`src/rtl/button_pulser.sv`:
```
// ---------------------------------------------------------------------------
// button_pulser
//   Debounces a raw push-button and produces single-cycle strobes. One
//   strobe fires on a confirmed press. While the button stays held and
//   auto-repeat is on, further strobes fire after an initial delay and then
//   at a fixed period. All state changes on the falling edge of NEclk.
//
// Parameters
//   DEB_CYCLES    debounce length in clock cycles (>= 1)
//   REPEAT_DELAY  cycles from the press strobe to the first repeat strobe (>= 1)
//   REPEAT_PERIOD cycles between repeat strobes (>= 1)
//   CNT_BITS      counter width; must hold max(parameters) - 1
//
// Ports
//   NEclk   in   clock, falling-edge active
//   Nreset  in   synchronous reset, active-low
//   btn     in   raw asynchronous button level, active-high
//   Enable  in   strobe gate; forces pulse low without stalling the FSM
//   rep_en  in   auto-repeat enable
//   pulse   out  registered single-cycle strobe
//   held    out  registered debounced button level
//   state   out  current FSM state (debug)
// ---------------------------------------------------------------------------
module button_pulser #(
  parameter int DEB_CYCLES    = 500000,
  parameter int REPEAT_DELAY  = 25000000,
  parameter int REPEAT_PERIOD = 5000000,
  parameter int CNT_BITS      = 25
) (
  input  logic       NEclk,
  input  logic       Nreset,
  input  logic       btn,
  input  logic       Enable,
  input  logic       rep_en,
  output logic       pulse,
  output logic       held,
  output logic [2:0] state
);

  typedef enum logic [2:0] {
    IDLE   = 3'd0,
    DEB_P  = 3'd1,
    HELD   = 3'd2,
    REPEAT = 3'd3,
    DEB_R  = 3'd4
  } state_t;

  localparam logic [CNT_BITS-1:0] DEB_LAST = CNT_BITS'(DEB_CYCLES - 1);
  localparam logic [CNT_BITS-1:0] RD_LAST  = CNT_BITS'(REPEAT_DELAY - 1);
  localparam logic [CNT_BITS-1:0] RP_LAST  = CNT_BITS'(REPEAT_PERIOD - 1);
  localparam logic [CNT_BITS-1:0] ONE      = CNT_BITS'(1);
  localparam logic [CNT_BITS-1:0] ZERO     = '0;

  logic                s1_q, s1_d;
  logic                s2_q, s2_d;
  state_t              state_q, state_d;
  logic [CNT_BITS-1:0] cnt_q, cnt_d;
  logic [CNT_BITS-1:0] rcnt_q, rcnt_d;
  logic                pulse_q, pulse_d;
  logic                held_q, held_d;
  logic                fire;

  // Two-flop synchronizer; the FSM only ever looks at s2.
  always_comb begin
    s1_d = btn;
    s2_d = s1_q;
  end

  always_comb begin
    state_d = state_q;
    cnt_d   = cnt_q;
    rcnt_d  = rcnt_q;
    fire    = 1'b0;

    case (state_q)
      IDLE: begin
        if (s2_q) begin
          state_d = DEB_P;
          cnt_d   = ZERO;
        end
      end

      DEB_P: begin
        if (!s2_q) begin
          state_d = IDLE;
        end else if (cnt_q == DEB_LAST) begin
          state_d = HELD;
          fire    = 1'b1;
          rcnt_d  = ZERO;
        end else begin
          cnt_d = cnt_q + ONE;
        end
      end

      HELD: begin
        if (!s2_q) begin
          state_d = DEB_R;
          cnt_d   = ZERO;
        end else if (rep_en) begin
          if (rcnt_q == RD_LAST) begin
            state_d = REPEAT;
            fire    = 1'b1;
            rcnt_d  = ZERO;
          end else if (rcnt_q > RD_LAST) begin
            // A count carried back from REPEAT can exceed the delay limit;
            // clamp so the next edge still fires instead of stalling.
            rcnt_d = RD_LAST;
          end else begin
            rcnt_d = rcnt_q + ONE;
          end
        end
        // rep_en low: rcnt holds so repeating resumes where it paused.
      end

      REPEAT: begin
        if (!s2_q) begin
          state_d = DEB_R;
          cnt_d   = ZERO;
        end else if (!rep_en) begin
          state_d = HELD;
        end else if (rcnt_q >= RP_LAST) begin
          fire   = 1'b1;
          rcnt_d = ZERO;
        end else begin
          rcnt_d = rcnt_q + ONE;
        end
      end

      DEB_R: begin
        if (s2_q) begin
          // Release glitch: back to held, restarting the repeat delay.
          state_d = HELD;
          rcnt_d  = ZERO;
        end else if (cnt_q == DEB_LAST) begin
          state_d = IDLE;
        end else begin
          cnt_d = cnt_q + ONE;
        end
      end

      default: begin
        state_d = IDLE;
      end
    endcase
  end

  // Gate only the strobe; the FSM keeps running when Enable is low, and a
  // suppressed strobe is simply lost.
  always_comb begin
    pulse_d = fire & Enable;
    held_d  = (state_d == HELD) || (state_d == REPEAT) || (state_d == DEB_R);
  end

  always_ff @(negedge NEclk) begin
    if (!Nreset) begin
      s1_q    <= 1'b0;
      s2_q    <= 1'b0;
      state_q <= IDLE;
      cnt_q   <= ZERO;
      rcnt_q  <= ZERO;
      pulse_q <= 1'b0;
      held_q  <= 1'b0;
    end else begin
      s1_q    <= s1_d;
      s2_q    <= s2_d;
      state_q <= state_d;
      cnt_q   <= cnt_d;
      rcnt_q  <= rcnt_d;
      pulse_q <= pulse_d;
      held_q  <= held_d;
    end
  end

  assign pulse = pulse_q;
  assign held  = held_q;
  assign state = state_q;

endmodule

```
`config.mk`:
```
export PLATFORM = ihp-sg13g2
export DESIGN_NAME = button_pulser
export DESIGN_NICKNAME = d
export VERILOG_FILES = /design/src/rtl/button_pulser.sv
export SDC_FILE = /design/constraint.sdc
export NUM_CORES = 1
export LEC_CHECK = 0
export ABC_AREA = 1
export BUFFER_PORTS_ARGS = -buffer_cell sg13g2_buf_4
export CORE_MARGIN = 24
export CORE_UTILIZATION = 25
export CTS_CLUSTER_SIZE = 7
export DETAILED_ROUTE_END_ITERATION = 16
export GPL_TIMING_DRIVEN = 0
export RECOVER_POWER = 25
export SYNTH_ARGS = -nofsm -noshare
export SYNTH_HDL_FRONTEND = slang
export SYNTH_SLANG_ARGS = --single-unit
export TNS_END_PERCENT = 10
```
`constraint.sdc`:
```
create_clock -name NEclk -period 1.7 [get_ports NEclk]
set_input_delay 0.34 -clock NEclk [delete_from_list [all_inputs] [get_ports NEclk]]
set_output_delay 0.34 -clock NEclk [all_outputs]
set_load 0.05 [all_outputs]
```
==> run summary, run 1 <==
internal power: 3.37 mW
Fillers: 1635
Post-route DRC: 0
Max H-tree Level: 4
global route total overflow: 0
# Taps: 0
violated checks: max-fanout violations, negative setup slack
Synth Instances: 485
RSZ-0062 raised after global routing: yes
worst path cell trace: nand2_2, buf_1, buf_1, buf_1, buf_1, buf_1, buf_1, buf_1, buf_1, buf_1, buf_1, buf_1, buf_1, buf_1, buf_1, buf_1, buf_1, buf_1, buf_1, buf_1, buf_2, nor2_2, inv_2, a221oi_1
Worst-path clk slew: 0.02 ns
max-cap violations: 0
vias: 3859
IO buf count: 8
Leak: 1000 nW
area leader, netlist: dfrbpq_1
Comb pwr share: 1.7%
WP data arrival: 2.90 ns
Layout area overhead: 45.4%
CP Class: register to register
final count of pins violating max slew: 0
Yosys Warn Count: 1
CP dominant cell by count: buf_1
Crit. End Element: register
Rows: 41
DP Cell Count: 562
CP max stage cell: dfrbpq_2
net switching power: 0.779 mW
worst-case clock buffer depth: 2
initial antenna violation count: 0
CTS tree: built
status: finished, violations left
io pins: 10
worst setup path startpoint: cnt_q[0]
initial drt markers: 203
Yosys reg bits: 57
remaining antenna violation count after routing: 0
Top FF cell, synth: dfrbpq_1
syn_area_per_cell: 13.1 µm²
Die ar.: 43100 µm²
top cells by area, synth: dfrbpq_1 44%, nand2_1 11%, a21oi_1 7.1%
FF-to-FF Start: cnt_q[0]
final hold vios: 0
DR vias/cell: 5.29
peak supply drop: 8720 µV
CP max FO: 3
CP peak stage delay: 0.19 ns
GP Congestion: 0.448
mapped cell area: 6380 µm²
Die Y: 208 µm
number of nets in the layout: 729
Post-Layout Cell Count: 729
number of clock buffers inserted by TritonCTS: 17
largest net degree at the start of global routing: 17
hold_sp: s1_q
Die X: 208 µm
Final WS setup: -0.192 ns
Synth top area share: 43.8%
Seq pwr share: 44.0%
DP HPWL: 8.92 mm
Post-CTS Hold Buffers: 0
post-route setup TNS: -5.21 ns
Setup Skew: 0.00918 ns
Crit path max-delay family: buffers and inverters
Final min period: 1.89 ns
Initial Util: 25.8%
DRT Pass-1 Iters: 4
DRT Wirelength: 14.1 mm
WP buf/inv: 21
ant diodes: 0
worst-margin pin slew: 0.237 ns
startpoint types: register
FMAX: 0.528 GHz
first-pass GRT wire length: 22.4 mm
Worst EP required: 2.71 ns
worst rel slew slack: 90.6%
Total GRT Usage: 4.42%
share of cells above drive strength 1: 18.0%
CORE AREA: 24700 µm²
Pwr Density: 447 nW/µm²
DR WL/cell: 19.3 µm
worst min-delay path category: register to register
setup violators final: 52
clk root buf: buf_8
max-fanout violation count: 1
register area share after synthesis: 43.8%
Power, Total: 4.15 mW
switching share of power: 18.8%
Clock Latency Late Sink: 0.31 ns
Yosys cell types: 28
CTS Sinks: 57
part of the power in the clock network: 54.4%
Tcrit/Tclk final: 111%
vias in the first global route: 3837
## tightest hold or removal path, cell delays in order (launching register included)
cell and delay [ns]:
dfrbpq_1 0.16, nand2_1 0.03, inv_1 0.02
## per-layer routing
| metal | global-route usage (%) | up-vias | wire length (µm) |
|---|---|---|---|
| Metal1 | - | 2081 | - |
| Metal2 | 10.6 | 1674 | 7230 |
| Metal3 | 7.25 | 100 | 6080 |
| Metal4 | 0.206 | 4 | 738 |
| Metal5 | 0 | - | 22 |
## registers in the layout, indices dropped and copies added, names as in the netlist
signal,cells
state,3
held,1
cnt_q,25
pulse,1
s1_q,1
rcnt_q,25
s2_q,1
## placed cells by master, fill, tap and decap left out, drive strengths merged
| master | count |
|---|---|
| buf | 146 |
| inv | 135 |
| nand2 | 106 |
| tiehi | 57 |
| dfrbpq | 57 |
| a21oi | 50 |
| nor2 | 38 |
| nor3 | 27 |
| nand3 | 23 |
| o21ai | 22 |
| a221oi | 14 |
| nand4 | 13 |
| nor4 | 9 |
| nand2b | 7 |
| nor2b | 6 |
| xnor2 | 5 |
| and2 | 4 |
| xor2 | 3 |
| nand3b | 2 |
| and3 | 2 |
| or2 | 1 |
| a22oi | 1 |
| a21o | 1 |
## cell type report
cell class,instances,area (µm²),share of cell area [%]
plain buffers,20,167,1.80
clock inverters,64,348,3.76
multi-input cells,334,3270,35.2
repair buffers,109,1100,11.9
clock buffers,17,749,8.08
flip-flops and latches,57,2810,30.3
tie cells,57,414,4.46
inverters,71,412,4.44
## repair_timing
item / CTS / global route
pin swaps: 31 / 21
endpoints found under the setup margin: 56 / 57
gates resized for setup: 67 / 35
setup buffers: 80 / 17
gates cloned: 0 / 0
## power by group through the flow
stage               logic (mW)  clock network (mW)  registers, mW
global placement        0.0497               0.145           1.84
CTS                     0.0632                2.27           1.82
floorplan               0.0333               0.145           1.84
detailed placement      0.0542               0.145           1.84
global route            0.0768                2.41           1.82
finish                  0.0688                2.26           1.83
## path summary, 6_finish.rpt
check,end,slack (ns),cells after the start
max,cnt_q[3],-0.19,24
min,s2_q,0.25,2
max reg2reg,cnt_q[3],-0.19,24
min reg2reg,s2_q,0.25,2
## cell usage after synthesis, types with 7 or more instances
master,instances
a21oi_1,50
a221oi_1,14
buf_1,20
dfrbpq_1,57
inv_1,72
nand2_1,101
nand2b_1,7
nand3_1,23
nand4_1,13
nor2_1,38
nor3_1,21
nor4_1,8
o21ai_1,22
## cells by family after synthesis
| kind of cell | Yosys count | share of synthesized area, % |
|---|---|---|
| and+or+nand+nor | 238 | 31.9 |
| buffers and inverters | 93 | 8.56 |
| AOI/OAI and AO/OA | 88 | 13.8 |
| DFF | 57 | 43.8 |
| xor gates and xnor gates | 8 | 1.82 |
| other | 1 | 0.114 |
## per-stage QoR
stage | instance area, µm² | util, % | hold WS (ns) | setup WS, ns
detailed placement | 7030 | 28.5 | 0.245 | -0.622
global placement | 6930 | 28.1 | 0.247 | -0.529
floorplan | 6820 | - | 0.241 | -0.291
CTS | 9050 | 36.6 | 0.251 | -0.153
global route | 9270 | 37.5 | 0.269 | -0.365
finish | 9270 | 37.5 | 0.248 | -0.192
Note: power is estimated with default switching activity, not from simulation.
==> inputs of run 2 (changes only) <==
PLACE_DENSITY_LB_ADDON = 0.15   (was default)
==> run summary, run 2 (synthesized netlist as in run 1, its figures left out) <==
CTS Sinks: 57 (unchanged)
Pwr Density: 447 nW/µm² (about the same)
worst path cell trace: nand3_1, nor2b_2, buf_1, buf_1, buf_1, buf_1, buf_1, buf_1, buf_1, buf_1, buf_1, buf_1, buf_1, buf_1, buf_1, buf_1, buf_1, buf_1, a21oi_2, nor3_2, nand2_1, a21oi_1 (was nand2_2, buf_1, buf_1, buf_1, buf_1, buf_1, buf_1, buf_1, buf_1, buf_1, buf_1, buf_1, buf_1, buf_1, buf_1, buf_1, buf_1, buf_1, buf_1, buf_1, buf_2, nor2_2, inv_2, a221oi_1)
Worst-path clk slew: 0.03 ns (was 0.02 ns)
Initial Util: 25.8% (unchanged)
setup violators final: 51 (was 52)
Final min period: 1.91 ns (was 1.89 ns)
Die X: 208 µm (unchanged)
most frequent cells in the layout: 128 x inv_1, 99 x buf_1, 92 x nand2_1 (was 125 x inv_1, 96 x buf_1, 90 x nand2_1)
Post-CTS Hold Buffers: 0 (unchanged)
worst-margin pin slew: 0.270 ns (was 0.237 ns)
Tcrit/Tclk final: 112% (was 111%)
Final WS setup: -0.205 ns (was -0.192 ns)
commonest non-fill, non-tap cell in the layout: inv_1 (unchanged)
vias in the first global route: 3708 (was 3837)
Total GRT Usage: 4.76% (was 4.42%)
max-cap violations: 0 (unchanged)
IO buf count: 8 (unchanged)
final hold vios: 0 (unchanged)
CP max FO: 4 (was 3)
largest net degree at the start of global routing: 17 (unchanged)
Storage cell area: 2810 µm² (unchanged)
violated checks: max-fanout violations, negative setup slack (unchanged)
Die ar.: 43100 µm² (unchanged)
peak supply drop: 15300 µV (was 8720 µV)
Max H-tree Level: 4 (unchanged)
FMAX: 0.525 GHz (was 0.528 GHz)
Fillers: 1633 (was 1635)
worst rel slew slack: 89.2% (was 90.6%)
WP data arrival: 2.94 ns (was 2.90 ns)
ant diodes: 0 (unchanged)
DRT Wirelength: 15.0 mm (was 14.1 mm)
Leak: 1000 nW (about the same)
CP peak stage delay: 0.20 ns (was 0.19 ns)
initial antenna violation count: 0 (unchanged)
Worst EP required: 2.73 ns (was 2.71 ns)
Clock Latency Late Sink: 0.31 ns (about the same)
CP max stage cell: dfrbpq_2 (unchanged)
Crit path max-delay family: buffers and inverters (unchanged)
DRT Pass-1 Iters: 4 (unchanged)
Die Y: 208 µm (unchanged)
worst min-delay path category: register to register (unchanged)
number of clock buffers inserted by TritonCTS: 17 (unchanged)
smallest hold slack: 0.253 ns (was 0.248 ns)
RSZ-0062 raised after global routing: yes (unchanged)
number of nets in the layout: 735 (was 729)
final count of pins violating max slew: 0 (unchanged)
# Taps: 0 (unchanged)
initial drt markers: 200 (was 203)
startpoint types: register (unchanged)
worst-case clock buffer depth: 2 (unchanged)
Rows: 41 (unchanged)
global route total overflow: 0 (unchanged)
first-pass GRT wire length: 23.0 mm (was 22.4 mm)
GP Congestion: 0.450 (was 0.448)
DR vias/cell: 5.27 (was 5.29)
max-fanout violation count: 1 (unchanged)
CP Class: register to register (unchanged)
clk root buf: buf_8 (unchanged)
io pins: 10 (unchanged)
DP HPWL: 10.1 mm (was 8.92 mm)
Setup Skew: 0.0103 ns (was 0.00918 ns)
remaining antenna violation count after routing: 0 (unchanged)
Multi-input gate area: 3200 µm² (was 3270 µm²)
Layout area overhead: 45.2% (was 45.4%)
CTS tree: built (unchanged)
Post-route DRC: 0 (unchanged)
CORE AREA: 24700 µm² (unchanged)
CP dominant cell by count: buf_1 (unchanged)
WP buf/inv: 16 (was 21)
vias: 3872 (was 3859)
DP Worst Slack: -0.724 ns (was -0.622 ns)
DR WL/cell: 20.4 µm (was 19.3 µm)
status: finished, violations left (unchanged)
Crit. End Element: register (unchanged)
share of cells above drive strength 1: 16.1% (was 18.0%)
run 2: cell types whose count changed in the layout (fill, tap and decap cells not counted), sizes merged:
cell / change
buf: +6
run 2: layout make-up:
type,count,share of cell area (%)
tie cells,57,4.47
clock buffers,17,8.09
flip-flops and latches,57,30.3
multi-input cells,334,34.5
plain buffers,20,2.02
clock inverters,64,3.76
inverters,71,4.39
repair buffers,115,12.4
run 2: worst reg2reg max path, stage by stage (launching register included):
cell	delay, ns
dfrbpq_2	0.20
nand3_1	0.13
nor2b_2	0.10
buf_1	0.09
buf_1	0.07
buf_1	0.07
buf_1	0.06
buf_1	0.06
buf_1	0.06
buf_1	0.07
buf_1	0.06
buf_1	0.06
buf_1	0.08
buf_1	0.07
buf_1	0.06
buf_1	0.06
buf_1	0.06
buf_1	0.06
buf_1	0.07
a21oi_2	0.06
nor3_2	0.09
nand2_1	0.06
a21oi_1	0.07
run 2: final timing paths:
kind                   from   endpoint  depth (start not counted)  slack (ns)
setup / recovery  rcnt_q[1]  rcnt_q[5]                         22       -0.21
hold / removal         s1_q       s2_q                          2        0.25
setup reg to reg  rcnt_q[1]  rcnt_q[5]                         22       -0.21
hold reg to reg        s1_q       s2_q                          2        0.25
run 2: metal layers:
layer   GRT usage (%)  up-vias  wire [µm]
Metal5              0        -          0
Metal4          0.206        0        442
Metal3           7.92       92       6690
Metal2           11.3     1691       7830
Metal1              -     2089          -
run 2: repair_timing:
action / in CTS / in global routing
setup buffers: 65 / 33
endpoints found under the setup margin: 56 / 56
resized for setup: 59 / 31
pin swaps: 24 / 28
run 2: per-stage QoR:
step | area, µm² | total power, mW | util (%) | TNS, ns | std cells
floorplan | 6820 | 2.02 | - | -8.26 | 541
global placement | 6930 | 2.04 | 28.1 | -24.11 | 549
detailed placement | 7030 | 2.04 | 28.5 | -27.51 | 562
CTS | 8850 | 4.16 | 35.8 | -4.09 | 702
global route | 9260 | 4.32 | 37.5 | -10.17 | 735
finish | 9260 | 4.14 | 37.5 | -6.07 | 735
run 2: where the power goes:
| part | switching, mW | internal (mW) |
|---|---|---|
| combinational | 0.0469 | 0.0223 |
| sequential | 0.00132 | 1.82 |
| clock | 0.723 | 1.52 |
==> inputs of run 3 (changes only) <==
RECOVER_POWER = 50   (was 25)
==> run summary, run 3 (synthesized netlist as in run 1, its figures left out) <==
CP max FO: 4 (unchanged)
Comb pwr share: 1.7% (about the same)
Metal2 Wirelength: 7.83 mm (about the same)
max-fanout violation count: 1 (unchanged)
Final Util: 37.5% (about the same)
largest net degree at the start of global routing: 17 (unchanged)
Final WS setup: -0.205 ns (about the same)
DR WL/cell: 20.4 µm (about the same)
share of cells above drive strength 1: 16.1% (unchanged)
Worst EP required: 2.73 ns (about the same)
clk root buf: buf_8 (unchanged)
CTS tree: built (unchanged)
CP Class: register to register (unchanged)
Seq pwr share: 44.1% (about the same)
number of nets in the layout: 735 (unchanged)
uppermost routed layer: Metal4 (unchanged)
most frequent cells in the layout: 128 x inv_1, 99 x buf_1, 92 x nand2_1 (unchanged)
routed wl Metal3: 6.69 mm (about the same)
final hold vios: 0 (unchanged)
DP Worst Slack: -0.724 ns (unchanged)
worst path cell trace: nand3_1, nor2b_2, buf_1, buf_1, buf_1, buf_1, buf_1, buf_1, buf_1, buf_1, buf_1, buf_1, buf_1, buf_1, buf_1, buf_1, buf_1, buf_1, a21oi_2, nor3_2, nand2_1, a21oi_1 (unchanged)
internal power: 3.37 mW (about the same)
Die X: 208 µm (unchanged)
RSZ-0062 raised after global routing: yes (unchanged)
Setup Skew: 0.0103 ns (about the same)
worst rel slew slack: 89.2% (about the same)
CP max stage cell: dfrbpq_2 (unchanged)
hold path depth: 2 (unchanged)
max-cap violations: 0 (unchanged)
worst min-delay path category: register to register (unchanged)
remaining antenna violation count after routing: 0 (unchanged)
Final min period: 1.91 ns (about the same)
IO buf count: 8 (unchanged)
vias: 3871 (was 3872)
first-pass GRT wire length: 23.0 mm (unchanged)
worst-case clock buffer depth: 2 (unchanged)
R2R cell count: 22 (unchanged)
CORE AREA: 24700 µm² (unchanged)
setup violators final: 51 (unchanged)
startpoint types: register (unchanged)
Rows: 41 (unchanged)
worst-margin pin slew: 0.272 ns (was 0.270 ns)
DP Cell Count: 562 (unchanged)
hold_sp: s1_q (unchanged)
status: finished, violations left (unchanged)
Post-Layout Cell Count: 735 (unchanged)
initial drt markers: 194 (was 200)
final count of pins violating max slew: 0 (unchanged)
violated checks: max-fanout violations, negative setup slack (unchanged)
WP data arrival: 2.94 ns (about the same)
Tcrit/Tclk final: 112% (about the same)
Die ar.: 43100 µm² (unchanged)
Worst-path clk slew: 0.03 ns (about the same)
Leak: 1000 nW (about the same)
global route total overflow: 0 (unchanged)
CP dominant cell by count: buf_1 (unchanged)
GP Congestion: 0.450 (unchanged)
DP HPWL: 10.1 mm (unchanged)
vias in the first global route: 3708 (unchanged)
DR vias/cell: 5.27 (about the same)
switching share of power: 18.6% (about the same)
initial antenna violation count: 0 (unchanged)
Die Y: 208 µm (unchanged)
DRT Wirelength: 15.0 mm (about the same)
FF-to-FF Start: rcnt_q[1] (unchanged)
number of clock buffers inserted by TritonCTS: 17 (unchanged)
DRT Pass-1 Iters: 4 (unchanged)
Initial Util: 25.8% (unchanged)
setup slack, reg-to-reg: -0.21 ns (about the same)
Total GRT Usage: 4.76% (unchanged)
ant diodes: 0 (unchanged)
smallest hold slack: 0.253 ns (unchanged)
Worst R2R End: rcnt_q[5] (unchanged)
CTS Sinks: 57 (unchanged)
FMAX: 0.525 GHz (about the same)
commonest non-fill, non-tap cell in the layout: inv_1 (unchanged)
hold path endpoint: s2_q (unchanged)
Max H-tree Level: 4 (unchanged)
io pins: 10 (unchanged)
Post-route DRC: 0 (unchanged)
Clock Latency Late Sink: 0.31 ns (about the same)
post-route setup TNS: -6.63 ns (was -6.07 ns)
Crit. End Element: register (unchanged)
Layout area overhead: 45.1% (was 45.2%)
net switching power: 0.771 mW (about the same)
CP peak stage delay: 0.20 ns (about the same)
peak supply drop: 15300 µV (unchanged)
Pwr Density: 447 nW/µm² (about the same)
# Taps: 0 (unchanged)
part of the power in the clock network: 54.3% (about the same)
Metal4 WL: 442 µm (unchanged)
## run 3: layer usage
metal   vias to the layer above  global-route usage, %
Metal5                        -                      0
Metal4                        0                  0.206
Metal3                       92                   7.92
Metal2                     1691                   11.3
Metal1                     2088                      -
## run 3: worst max path at each step
stage / startpoint / to / slack, ns / cells after the start
after CTS: cnt_q[0] / cnt_q[24] / -0.17 / 15
after detailed placement: rep_en / rcnt_q[21] / -0.72 / 12
final: rcnt_q[1] / rcnt_q[5] / -0.21 / 22
after global placement: rep_en / rcnt_q[21] / -0.55 / 11
after global routing: rcnt_q[2] / rcnt_q[5] / -0.34 / 22
after floorplan: rep_en / rcnt_q[10] / -0.29 / 10
## run 3: cell type report
type	instances	area [µm²]
flip-flops and latches	57	2810
multi-input cells	334	3200
inverters	71	406
tie cells	57	414
plain buffers	20	187
fillers	1633	15400
repair buffers	115	1140
clock buffers	17	749
clock inverters	64	348
## run 3: what timing repair did
action	in CTS	in global routing
pin swaps	24	28
hold buffers	0	0
cloned	0	0
gates resized for setup	59	31
hold endpoints to repair	0	0
setup endpoints to repair	56	56
setup buffers	65	33
## run 3: critical path, delay by kind of cell (launching register included)
family          cells  cell delay [ns]
flops               1             0.20
simple gates        4             0.38
buf+inv            16             1.06
compound gates      2             0.13
## run 3: through the flow
stage / power (mW) / cell area [µm²]
after CTS: 4.16 / 8850
after floorplan: 2.02 / 6820
final: 4.14 / 9260
after detailed placement: 2.04 / 7030
after global routing: 4.32 / 9260
after global placement: 2.04 / 6930
## run 3: power by group through the flow
stage                     Clock (mW)  Combinational, mW  Sequential [mW]
after floorplan                0.145             0.0333             1.84
after global routing            2.42             0.0784             1.82
final                           2.25             0.0687             1.82
after global placement         0.145             0.0527             1.84
after CTS                       2.27             0.0657             1.82
after detailed placement       0.145             0.0566             1.84
